--- config.mk ---
export PLATFORM = ihp-sg13g2
export DESIGN_NAME = muldiv_unit
export DESIGN_NICKNAME = d
export VERILOG_FILES = /design/src/rtl/muldiv_unit.sv
export SDC_FILE = /design/constraint.sdc
export NUM_CORES = 1
export LEC_CHECK = 0
export ABC_AREA = 1
export BUFFER_PORTS_ARGS = -buffer_cell sg13g2_buf_4
export CAP_MARGIN = 20
export CORE_MARGIN = 24
export CORE_UTILIZATION = 56
export CTS_CLUSTER_SIZE = 8
export DETAILED_ROUTE_END_ITERATION = 12
export HOLD_SLACK_MARGIN = 0.02
export PLACE_DENSITY_LB_ADDON = 0.3
export SYNTH_ARGS = -nofsm -noshare
export SYNTH_HDL_FRONTEND = slang
export SYNTH_SLANG_ARGS = --single-unit
--- constraint.sdc ---
create_clock -name clock -period 4.3 [get_ports clock]
set_input_delay 0.86 -clock clock [delete_from_list [all_inputs] [get_ports clock]]
set_output_delay 0.86 -clock clock [all_outputs]
set_load 0.02 [all_outputs]
--- src/rtl/muldiv_unit.sv ---
// Iterative RV32M multiply/divide unit (shift-add multiply, restoring divide).
// Ports: clock/reset/flush; in_valid/in_ready/funct3/src1/src2 request side;
//        out_valid/out_ready/result response side; busy = not idle.
module muldiv_unit #(
    parameter int WIDTH = 32
) (
    input  logic             clock,
    input  logic             reset,
    input  logic             flush,
    input  logic             in_valid,
    output logic             in_ready,
    input  logic [2:0]       funct3,
    input  logic [WIDTH-1:0] src1,
    input  logic [WIDTH-1:0] src2,
    output logic             out_valid,
    input  logic             out_ready,
    output logic [WIDTH-1:0] result,
    output logic             busy
);

    localparam int CNT_W = $clog2(WIDTH) + 1;
    localparam logic [CNT_W-1:0] LAST = CNT_W'(WIDTH - 1);
    localparam logic [WIDTH-1:0] MIN_NEG = {1'b1, {(WIDTH-1){1'b0}}};
    localparam logic [WIDTH-1:0] ALL_ONES = '1;

    typedef enum logic [1:0] {
        S_IDLE,
        S_CALC,
        S_FIX,
        S_DONE
    } state_e;

    state_e             state_q, state_d;
    logic [CNT_W-1:0]   cnt_q, cnt_d;
    logic [2:0]         op_q, op_d;
    logic               neg_q, neg_d;
    logic [WIDTH-1:0]   opnd_q, opnd_d;
    logic [2*WIDTH-1:0] acc_q, acc_d;
    logic [WIDTH-1:0]   result_q, result_d;

    // Accept-time decode
    logic             accept;
    logic             is_div;
    logic             s1_signed;
    logic             s2_signed;
    logic             a_neg;
    logic             b_neg;
    logic [WIDTH-1:0] mag1;
    logic [WIDTH-1:0] mag2;
    logic             div_zero;
    logic             div_ovf;
    logic             special;
    logic [WIDTH-1:0] special_res;

    assign in_ready  = (state_q == S_IDLE);
    assign busy      = (state_q != S_IDLE);
    assign out_valid = (state_q == S_DONE);
    assign result    = result_q;

    assign accept = in_valid & in_ready & ~flush;
    assign is_div = funct3[2];

    // MULH, MULHSU, DIV, REM treat rs1 as signed; MULH, DIV, REM treat rs2 as signed
    assign s1_signed = (funct3 == 3'b001) | (funct3 == 3'b010)
                     | (funct3 == 3'b100) | (funct3 == 3'b110);
    assign s2_signed = (funct3 == 3'b001) | (funct3 == 3'b100)
                     | (funct3 == 3'b110);

    assign a_neg = s1_signed & src1[WIDTH-1];
    assign b_neg = s2_signed & src2[WIDTH-1];
    assign mag1  = a_neg ? -src1 : src1;
    assign mag2  = b_neg ? -src2 : src2;

    assign div_zero = is_div & (src2 == '0);
    assign div_ovf  = is_div & ~funct3[0]
                    & (src1 == MIN_NEG) & (src2 == ALL_ONES);
    assign special  = div_zero | div_ovf;

    always_comb begin
        special_res = '0;
        if (div_zero) begin
            special_res = funct3[1] ? src1 : ALL_ONES;
        end else if (div_ovf) begin
            special_res = funct3[1] ? '0 : src1;
        end
    end

    // Multiply step: acc = {partial high, remaining multiplier bits}
    logic [WIDTH:0]     mul_sum;
    logic [2*WIDTH-1:0] mul_next;

    assign mul_sum  = {1'b0, acc_q[2*WIDTH-1:WIDTH]}
                    + (acc_q[0] ? {1'b0, opnd_q} : '0);
    assign mul_next = {mul_sum, acc_q[WIDTH-1:1]};

    // Divide step: acc = {partial remainder, dividend/quotient}
    logic [WIDTH:0]     rem_sh;
    logic               rem_ge;
    logic [WIDTH-1:0]   rem_sub;
    logic [2*WIDTH-1:0] div_next;

    assign rem_sh   = {acc_q[2*WIDTH-1:WIDTH], acc_q[WIDTH-1]};
    assign rem_ge   = (rem_sh >= {1'b0, opnd_q});
    // Difference is below the divisor when taken, so WIDTH bits suffice
    assign rem_sub  = rem_sh[WIDTH-1:0] - opnd_q;
    assign div_next = {rem_ge ? rem_sub : rem_sh[WIDTH-1:0],
                       acc_q[WIDTH-2:0], rem_ge};

    // Sign correction
    logic [2*WIDTH-1:0] mul_fix;
    logic [WIDTH-1:0]   div_sel;
    logic [WIDTH-1:0]   fix_res;

    assign mul_fix = neg_q ? -acc_q : acc_q;
    assign div_sel = op_q[1] ? acc_q[2*WIDTH-1:WIDTH] : acc_q[WIDTH-1:0];

    always_comb begin
        fix_res = '0;
        if (op_q[2]) begin
            fix_res = neg_q ? -div_sel : div_sel;
        end else if (op_q == 3'b000) begin
            fix_res = mul_fix[WIDTH-1:0];
        end else begin
            fix_res = mul_fix[2*WIDTH-1:WIDTH];
        end
    end

    always_comb begin
        state_d  = state_q;
        cnt_d    = cnt_q;
        op_d     = op_q;
        neg_d    = neg_q;
        opnd_d   = opnd_q;
        acc_d    = acc_q;
        result_d = result_q;

        unique case (state_q)
            S_IDLE: begin
                if (accept) begin
                    op_d = funct3;
                    // Remainder follows dividend sign; quotient/product use xor
                    neg_d = (is_div & funct3[1]) ? a_neg : (a_neg ^ b_neg);
                    if (special) begin
                        result_d = special_res;
                        state_d  = S_DONE;
                    end else begin
                        cnt_d   = '0;
                        opnd_d  = is_div ? mag2 : mag1;
                        acc_d   = {{WIDTH{1'b0}}, is_div ? mag1 : mag2};
                        state_d = S_CALC;
                    end
                end
            end
            S_CALC: begin
                acc_d = op_q[2] ? div_next : mul_next;
                cnt_d = cnt_q + CNT_W'(1);
                if (cnt_q == LAST) begin
                    state_d = S_FIX;
                end
            end
            S_FIX: begin
                result_d = fix_res;
                state_d  = S_DONE;
            end
            S_DONE: begin
                if (out_ready) begin
                    state_d = S_IDLE;
                end
            end
            default: begin
                state_d = S_IDLE;
            end
        endcase

        if (flush) begin
            state_d  = S_IDLE;
            result_d = result_q;
        end
    end

    always_ff @(posedge clock or posedge reset) begin
        if (reset) begin
            state_q  <= S_IDLE;
            cnt_q    <= '0;
            op_q     <= '0;
            neg_q    <= 1'b0;
            opnd_q   <= '0;
            acc_q    <= '0;
            result_q <= '0;
        end else begin
            state_q  <= state_d;
            cnt_q    <= cnt_d;
            op_q     <= op_d;
            neg_q    <= neg_d;
            opnd_q   <= opnd_d;
            acc_q    <= acc_d;
            result_q <= result_d;
        end
    end

endmodule

==> results of run 1 <==
cell families after synthesis:
group / after synthesis
AO/OA/AOI/OAI: 609
XOR/XNOR: 119
buffers and inverters: 444
flip-flops: 140
multiplexers: 2
AND/OR/NAND/NOR: 1144
worst max-delay path, delay by kind of cell, from the launching register on:
family          cells  cell delay, ps
flops               1             200
simple gates       30            3540
buf+inv             5             350
compound gates      2             210
area by class of cell:
type                    count  area, µm²
multi-input cells        1874      17200
fillers                  2486      16300
flip-flops and latches    140       6870
repair buffers            431       4100
clock buffers              49       1500
inverters                 252       1450
clock inverters            12       65.3
power groups by stage:
stage          Sequential [µW]  Clock [µW]  Combinational [µW]
3_5_place_dp              2920           0                4770
2_1_floorplan             2790           0                3690
6_report                  2930        1620                5070
5_1_grt                   2970        1690                5570
4_1_cts                   2910        1610                4830
3_3_place_gp              2900           0                4650
timing repair:
item	CTS	global route
endpoints found under the hold margin	0	0
setup endpoints to repair	2	133
gates resized for setup	0	48
gates cloned	0	0
setup buffers	2	117
pin swaps	1	33
cell usage after synthesis, types with 2 or more instances:
cell type,n
a21o_1,17
a21oi_1,274
a21oi_2,6
a221oi_1,19
a22oi_1,43
and2_1,7
and3_1,4
buf_1,121
buf_2,48
buf_4,12
buf_8,10
dfrbpq_1,140
inv_1,233
inv_2,13
inv_4,5
mux2_1,2
nand2_1,423
nand2_2,17
nand2b_1,57
nand2b_2,2
nand3_1,173
nand3b_1,46
nand4_1,14
nor2_1,243
nor2_2,21
nor2b_1,57
nor2b_2,3
nor3_1,62
nor3_2,6
nor4_1,4
nor4_2,2
o21ai_1,250
or2_1,3
xnor2_1,86
xor2_1,33
routing by layer:
metal | routed length (µm) | share of wire [%] | vias up
Metal1 | - | - | 8755
Metal2 | 31700 | 44 | 8056
Metal3 | 34500 | 48 | 1039
Metal4 | 5590 | 7.8 | 27
Metal5 | 175 | 0.24 | -
metrics by stage:
stage	util, %	total power (µW)	hold WS [ps]	cell area, µm²	setup slack, ps
global placement	60.6	7550	277	28700	41.6
CTS	63.9	9340	290	30300	79.0
global route	65.7	10200	320	31200	-353
floorplan	-	6480	266	27200	327
finish	65.7	9620	290	31200	-137
detailed placement	60.6	7690	283	28700	-88.1
how the worst max path moves through the flow:
stage	start	endpoint	slack, ps
after global placement	src2[1]	opnd_q[1]	40
after global routing	acc_q[2]	result[21]	-350
after floorplan	src2[0]	cnt_q[5]	330
after detailed placement	src1[2]	opnd_q[8]	-90
final	acc_q[2]	result[23]	-140
after CTS	acc_q[1]	result[27]	80
flip-flops by register name, indices dropped and copies added, names as in the netlist:
signal,cells
acc_q,64
opnd_q,32
result,32
cnt_q,6
op_q,3
state_q,2
neg_q,1
==> impl_metrics.csv, run 1 <==
group,metric,value,unit
global_routing,gr-max-usage-layer,"Metal2",
routing,drc,0,
place,io_buffers,106,
sta,fin_skew,24.2,ps
worst_setup_path,start_kind,"flop",
clock_network,clk_pin_slew,30,ps
sta,relSlewSlack,74.3,%
worst_setup_path,crit_type,"reg2reg",
synthesis,synthCells,2458,
global_routing,grtUsagemetal2,28.6,%
synthesis,synth.avg_cell_area,11.1,µm²
worst_setup_path,regToRegEndpoint,"result[23]",
finish,layout_commonest_cell,"nand2_1",
pwr,intPower,5550,µW
finish,nets,2820,
worst_setup_path,ff2ff_path_depth,37,
synthesis,yosysWarnings,1,
sta,drv_fanout,1,
finish,mostFrequentLayoutCells,"407 x nand2_1, 289 x buf_1, 273 x a21oi_1",
worst_setup_path,worst_path_largest_cell_delay,210,ps
pwr,pwr-share-clk,16.8,%
routing,wl_per_cell,26.1,µm
floorplan,core_area,47500,µm²
hold_path,min_to,"cnt_q[5]",
clock_network,cts.sinks,140,
floorplan,rows,57,
clock_network,root_buffer,"buf_8",
sta,setup_ws,-137,ps
routing,first_pass_iters,5,
synthesis,synth.area.top_cells,"dfrbpq_1 25%, nand2_1 11%, a21oi_1 9.1%",
pwr,powerDensity,308,nW/µm²
sta,fin_crit,4440,ps
place,dpl.hpwl,56800,µm
synthesis,synth_comb_area_leader,"simple AND/OR/NAND/NOR gates",
synthesis,yosysUniqueCellTypes,37,
floorplan,die_w,268,µm
routing,final_antenna_net_count,0,
synthesis,yosysTopAreaCell,"dfrbpq_1",
hold_path,min-delay-start,"cnt_q[5]",
clock_network,clock_path_buffers,3,
sta,final_max_slew_viol_count,0,
worst_setup_path,cp_data_arrival_time,4690,ps
worst_setup_path,cp_slowest_cell,"nand4_1",
finish,drive_gt1_share,10.8,%
clock_network,cts_made_buffers,49,
floorplan,die_area,72000,µm²
pwr,peakVddDrop,18500,µV
synthesis,synth-simple-area-share,35.1,%
global_routing,grt_pass1_vias,16300,
finish,n_antenna_cell,0,
sta,setup_viol,13,
global_routing,grt_overflow,0,
clock_network,worstSkewPairLatency,380,ps
pwr,p_switching,4070,µW
sta,setup_tns,-910,ps
worst_setup_path,end_kind,"flop",
sta,finalHoldViolCount,0,
job,drv_cap,0,
clock_network,cts_tree,"done",
outcome,status,"finished with violations",
pwr,p_sw_share,42.3,%
place,place_congestion,0.574,
sta,max_freq,225,MHz
floorplan,num_io_pins,107,
global_routing,antenna_found_initial,0,
global_routing,grt_max_degree,17,
clock_network,cts_hold_buf,0,
worst_setup_path,cp_common_cell,"nor2_2",
worst_setup_path,crit_fanout,5,
synthesis,synth_ff_type,"dfrbpq_1",
pwr,pwr-share-comb,52.7,%
synthesis,yosys-mux-area-fraction,0.133,%
synthesis,synth_compound_area_share,21.3,%
floorplan,die_y,268,µm
synthesis,synth_area,27200,µm²
worst_setup_path,worstReg2RegStart,"acc_q[2]",
routing,drt_iter0_drc,1510,
routing,drt_wl_total,72000,µm
global_routing,grt_use_metal3,21.6,%
routing,viasPerCell,6.48,
synthesis,synth_nets,2530,
place,dpl.cell_count,2602,
pwr,leakagePower,1.20,µW
hold_path,min_path_type,"reg2reg",
global_routing,grt_first_pass_wirelength,108000,µm
sta,tightest_slew,645,ps
worst_setup_path,reg2reg_slack,-140,ps
global_routing,grtUsageTotal,12.5,%
sta,min_period_over_period,103,%
hold_path,holdPathStages,2,
synthesis,synth-seq-cells,140,
floorplan,taps,0,
sta,rsz0062_at_grt,"true",
synthesis,yosys.area_share.xor_xnor,6.35,%
worst_setup_path,crit_required,4550,ps
routing,dr_total_vias,17900,
pwr,seq_power_share,30.4,%
outcome,failed_checks,"max-fanout violations, negative setup slack",
clock_network,cts_max_level,5,
floorplan,start_util,57.3,%
finish,final_cells,2758,
finish,area_growth,14.8,%
synthesis,ys_seq_area_share,25.2,%
global_routing,grtUsagemetal4,0.410,%
synthesis,synth_top_area_share,25.2,%
Note: power is estimated with default switching activity, not from simulation.
==> run 2: changes to the inputs <==
--- a/config.mk
+++ b/config.mk
@@ -5,7 +5,6 @@
 export SDC_FILE = /design/constraint.sdc
 export NUM_CORES = 1
 export LEC_CHECK = 0
-export ABC_AREA = 1
 export BUFFER_PORTS_ARGS = -buffer_cell sg13g2_buf_4
 export CAP_MARGIN = 20
 export CORE_MARGIN = 24
==> impl_metrics.csv, run 2 <==
group,metric,value,unit
hold_path,min_path_type,"reg2reg",
pwr,leakagePower,1.39,µW
synthesis,yosys.area_share.xor_xnor,12.8,%
sta,final_max_slew_viol_count,0,
finish,n_antenna_cell,0,
finish,largest_register,"acc_q",
clock_network,cts.repair.resized,0,
worst_setup_path,crit_family,"compound AO/OA/AOI/OAI gates",
synthesis,synth.avg_cell_area,12.0,µm²
routing,viasPerCell,7.03,
finish,drive_gt1_share,6.65,%
worst_setup_path,regToRegEndpoint,"acc_q[41]",
place,pre_cts_slack,669,ps
sta,setup_viol,0,
finish,fillers,2818,
place,place_congestion,0.566,
sta,relSlewSlack,80.8,%
global_routing,grtUsageTotal,12.8,%
sta,fin_crit,3570,ps
routing,drc,0,
worst_setup_path,start_kind,"flop",
worst_setup_path,cp_common_cell,"o21ai_1",
routing,final_antenna_net_count,0,
routing,drt_iter0_drc,1704,
global_routing,grt_overflow,0,
worst_setup_path,end_kind,"flop",
routing,wl_metal2,34300,µm
sta,drv_fanout,1,
synthesis,synth_nets,2508,
finish,area_growth,7.25,%
worst_setup_path,cp_data_arrival_time,3800,ps
clock_network,worstSkewPairLatency,380,ps
clock_network,post-cts-setup-buffers,0,
sta,whs,288,ps
worst_setup_path,crit_chain,"buf_1 > nor2b_1 > a221oi_1 > a221oi_1 > o21ai_1 > o21ai_1 > nand4_1 > nand4_1 > a21o_1 > a22oi_1 > nor2_1 > buf_1 > nand3_1 > xnor2_1 > o21ai_1",
sta,rsz0062_at_grt,"false",
sta,finalHoldViolCount,0,
floorplan,die_y,276,µm
sta,max_freq,280,MHz
sta,fin_skew,22.5,ps
clock_network,clk_pin_slew,30,ps
worst_setup_path,crit_fanout,8,
synthesis,yosysTopAreaCell,"dfrbpq_1",
clock_network,cts_hold_buf,0,
clock_network,cts_made_buffers,49,
clock_network,cts.sinks,140,
pwr,powerDensity,268,nW/µm²
worst_setup_path,reg2reg_slack,730,ps
synthesis,synth_top_area_share,23.5,%
finish,largest_reg_flops,64,
floorplan,start_util,57.4,%
synthesis,yosysUniqueCellTypes,33,
global_routing,antenna_found_initial,0,
synthesis,synthCells,2436,
global_routing,grt_first_pass_wirelength,115000,µm
synthesis,synth.area.top_cells,"dfrbpq_1 24%, o21ai_1 11%, xnor2_1 9.1%",
finish,mostFrequentLayoutCells,"341 x o21ai_1, 281 x nand2_1, 240 x buf_1",
clock_network,cts_max_level,5,
synthesis,synth-simple-area-share,25.4,%
synthesis,yosysWarnings,1,
pwr,peakVddDrop,7510,µV
synthesis,synth_compound_area_share,23.0,%
global_routing,grt_max_degree,17,
routing,dr_total_vias,17600,
routing,wl_per_cell,30.2,µm
synthesis,synth_area,29200,µm²
floorplan,core_area,50800,µm²
job,drv_cap,0,
sta,setup_tns,0,ps
synthesis,synth_common_cells,"341 x o21ai_1, 281 x nand2_1, 262 x buf_1",
worst_setup_path,path_buf_inv,2,
sta,setup_ws,731,ps
clock_network,root_buffer,"buf_8",
routing,drt_wl_total,75800,µm
outcome,failed_checks,"max-fanout violations",
synthesis,ys_seq_area_share,23.5,%
routing,metal4_length,6340,µm
finish,nets,2574,
floorplan,rows,59,
worst_setup_path,worst_path_largest_cell_delay,410,ps
hold_path,min-delay-start,"result[0]",
global_routing,grt_pass1_vias,16600,
outcome,status,"finished with violations",
synthesis,synth-seq-cells,140,
synthesis,yosysMostFrequentCell,"o21ai_1",
worst_setup_path,worstReg2RegStart,"opnd_q[3]",
routing,first_pass_iters,5,
hold_path,holdPathStages,2,
floorplan,die_w,276,µm
synthesis,synth_ff_type,"dfrbpq_1",
place,dpl.cell_count,2451,
hold_path,min_to,"result[0]",
sta,min_period_over_period,83.0,%
worst_setup_path,cp_slowest_cell,"nor2_1",
worst_setup_path,ff2ff_path_depth,15,
synthesis,yosys-mux-area-fraction,4.35,%
floorplan,taps,0,
place,dpl.hpwl,61700,µm
routing,wl_metal3,34900,µm
place,io_buffers,106,
synthesis,synth_comb_area_leader,"simple AND/OR/NAND/NOR gates",
finish,final_cells,2512,
worst_setup_path,crit_required,4530,ps
floorplan,num_io_pins,107,
floorplan,die_area,76300,µm²
worst_setup_path,crit_type,"reg2reg",
clock_network,clock_path_buffers,3,
clock_network,cts_tree,"done",
sta,tightest_slew,481,ps
finish,layout_commonest_cell,"o21ai_1",
[run 2: cell count changes after synthesis, moves of 26 or more]
cell / before / now
nand3b_1: 46 / 16
or2_1: 3 / 30
a22oi_1: 43 / 71
xor2_1: 33 / 76
a221oi_1: 19 / 60
buf_1: 121 / 262
a21oi_1: 274 / 181
mux2_1: 2 / 70
inv_1: 233 / 79
and2_1: 7 / 33
nand3_1: 173 / 50
o21ai_1: 250 / 341
xnor2_1: 86 / 182
nand2_1: 423 / 281
[run 2: cell families (layout without fill, tap and decap cells)]
kind of cell	after synthesis	count (layout)
AND/OR/NAND/NOR	877	877
buffers and inverters	413	489
AO/OA/AOI/OAI	678	678
multiplexers	70	70
XOR/XNOR	258	258
flip-flops	140	140
[run 2: stage by stage]
step / area, µm² / util [%] / total power [µW]
4_1_cts: 31300 / 61.5 / 8280
3_5_place_dp: 29700 / 58.4 / 6620
6_report: 31300 / 61.5 / 8380
5_1_grt: 31300 / 61.5 / 8860
3_3_place_gp: 29700 / 58.4 / 6510
2_1_floorplan: 29200 / - / 5710
[run 2: per-layer routing]
metal | share of wire, % | track usage [%]
Metal4 | 8.4 | 1.06
Metal5 | 0.38 | 0.130
Metal2 | 45 | 30.0
Metal3 | 46 | 20.9
[run 2: worst max path at each step]
stage / from / end / depth (start not counted) / slack (ps)
floorplan: reset / acc_q[0] / 1 / 840
global placement: src1[0] / cnt_q[2] / 17 / 720
detailed placement: src1[0] / cnt_q[2] / 17 / 670
CTS: opnd_q[3] / acc_q[41] / 15 / 760
global route: opnd_q[3] / acc_q[36] / 15 / 400
finish: opnd_q[3] / acc_q[41] / 15 / 730
[run 2: area by class of cell]
class                           instances  area (µm²)  area share, %
Clock buffer                           49        1500           4.81
Clock inverter                         12        65.3          0.209
Inverter                               79         430           1.37
Multi-Input combinational cell       1883       19100           61.1
Sequential cell                       140        6860           21.9
Timing Repair Buffer                  349        3310           10.6
[run 2: report_power, final]
group	switching, µW	internal, µW
combinational	2360	1590
clock	526	1110
sequential	441	2350
total	3330	5060
[run 2: worst min-delay path: cells and delay by family, from the launching register on]
family	cells	cell delay [ps]
flops	1	180
compound gates	1	40
simple gates	1	30
==> run 3: changes to the inputs <==
==> constraint.sdc (replaced) <==
create_clock -name clock -period 3.5 [get_ports clock]
set_input_delay 0.7 -clock clock [delete_from_list [all_inputs] [get_ports clock]]
set_output_delay 0.7 -clock clock [all_outputs]
set_load 0.02 [all_outputs]
==> impl_metrics.csv, run 3 (synthesis results as in run 2) <==
group,metric,value,unit
worst_setup_path,start_kind,"flop",
routing,viasPerCell,7.01,
sta,setup_ws,264,ps
clock_network,worstSkewPairLatency,370,ps
place,dpl.hpwl,61500,µm
sta,relSlewSlack,80.5,%
clock_network,clock_path_buffers,3,
sta,max_freq,309,MHz
worst_setup_path,cp_data_arrival_time,3490,ps
pwr,powerDensity,328,nW/µm²
clock_network,root_buffer,"buf_8",
worst_setup_path,cp_common_cell,"or4_1",
finish,layout_commonest_cell,"o21ai_1",
finish,final_cells,2529,
clock_network,cts_max_level,5,
pwr,finalPower,10300,µW
pwr,peakVddDrop,4820,µV
sta,tightest_slew,489,ps
outcome,failed_checks,"max-fanout violations",
pwr,leakagePower,1.39,µW
place,io_buffers,106,
hold_path,min_path_type,"reg2reg",
floorplan,taps,0,
floorplan,start_util,57.4,%
global_routing,grtUsageTotal,12.7,%
routing,wl_metal2,33900,µm
routing,drt_wl_total,75500,µm
finish,largest_register,"acc_q",
outcome,status,"finished with violations",
clock_network,cts.repair.resized,0,
worst_setup_path,worstReg2RegStart,"acc_q[34]",
worst_setup_path,regToRegEndpoint,"result[30]",
clock_network,cts_tree,"done",
clock_network,cts_made_buffers,49,
floorplan,die_w,276,µm
worst_setup_path,startpoint,"acc_q[34]",
global_routing,antenna_found_initial,0,
routing,drt_iter0_drc,1557,
global_routing,grt_first_pass_wirelength,115000,µm
worst_setup_path,worst_path_largest_cell_delay,320,ps
worst_setup_path,cp.depth,14,
floorplan,rows,59,
routing,wl_metal3,34800,µm
routing,dr_total_vias,17700,
place,place_congestion,0.565,
worst_setup_path,crit_fanout,8,
worst_setup_path,crit_type,"reg2reg",
clock_network,cts_hold_buf,0,
routing,metal4_length,6650,µm
sta,final_max_slew_viol_count,0,
sta,drv_fanout,1,
clock_network,post-cts-setup-buffers,0,
global_routing,grt_pass1_vias,16400,
global_routing,grt_max_degree,17,
global_routing,grt_overflow,0,
sta,fin_skew,9.94,ps
routing,wl_per_cell,29.8,µm
floorplan,core_area,50800,µm²
worst_setup_path,crit_family,"simple AND/OR/NAND/NOR gates",
floorplan,num_io_pins,107,
routing,drc,0,
clock_network,cts.sinks,140,
routing,final_antenna_net_count,0,
worst_setup_path,cp_slowest_cell,"nor4_1",
worst_setup_path,reg2reg_slack,260,ps
worst_setup_path,crit_required,3750,ps
worst_setup_path,ff2ff_path_depth,14,
worst_setup_path,crit_chain,"buf_1 > buf_1 > mux2_1 > or4_1 > nor4_1 > nand3b_1 > or4_1 > or3_1 > or4_1 > o21ai_1 > xnor2_1 > a221oi_1 > a22oi_1 > mux2_1",
sta,finalHoldViolCount,0,
finish,n_antenna_cell,0,
routing,first_pass_iters,5,
sta,fin_crit,3240,ps
job,drv_cap,0,
sta,setup_viol,0,
finish,nets,2591,
floorplan,die_area,76300,µm²
worst_setup_path,end_kind,"flop",
finish,drive_gt1_share,7.00,%
clock_network,clk_pin_slew,30,ps
finish,largest_reg_flops,64,
worst_setup_path,path_buf_inv,2,
place,dpl.cell_count,2468,
worst_setup_path,crit_path_end,"result[30]",
finish,mostFrequentLayoutCells,"341 x o21ai_1, 281 x nand2_1, 247 x buf_1",
sta,rsz0062_at_grt,"false",
floorplan,die_y,276,µm
finish,area_growth,7.75,%
sta,min_period_over_period,92.5,%
place,pre_cts_slack,120,ps
sta,whs,286,ps
sta,setup_tns,0,ps
## run 3: cell type report
cell class,count,area [µm²]
fillers,2777,19400
multi-input cells,1883,19100
clock inverters,12,65.3
clock buffers,49,1500
inverters,79,430
repair buffers,366,3450
flip-flops and latches,140,6860
## run 3: tightest hold or removal path: cells and delay by family, from the launching register on
family / cells / cell delay, ps
compound gates: 1 / 40
flops: 1 / 180
simple gates: 1 / 40
## run 3: worst min-delay path by stage
| stage | start | to | slack [ps] | cells past startpoint |
|---|---|---|---|---|
| detailed placement | result[31] | result[31] | 280 | 2 |
| global route | result[9] | result[9] | 300 | 2 |
| CTS | opnd_q[8] | opnd_q[8] | 290 | 2 |
| floorplan | cnt_q[5] | cnt_q[5] | 270 | 2 |
| finish | result[31] | result[31] | 290 | 2 |
| global placement | opnd_q[8] | opnd_q[8] | 270 | 2 |
## run 3: stage by stage
| step | cell area [µm²] | util [%] |
|---|---|---|
| floorplan | 29200 | - |
| global placement | 29900 | 58.7 |
| detailed placement | 29900 | 58.7 |
| CTS | 31400 | 61.8 |
| global route | 31400 | 61.8 |
| finish | 31400 | 61.8 |
## run 3: report_power, final
| group | switching [µW] | internal (µW) |
|---|---|---|
| sequential | 544 | 2890 |
| clock | 636 | 1370 |
| combinational | 2890 | 1980 |
## run 3: layer usage
layer   global-route usage (%)  vias up  share of wire (%)
Metal1                       -     8511                  -
Metal2                    30.3     8186                 45
Metal3                    20.7     1003                 46
Metal4                   0.807       24                8.8
Metal5                       0        -               0.19
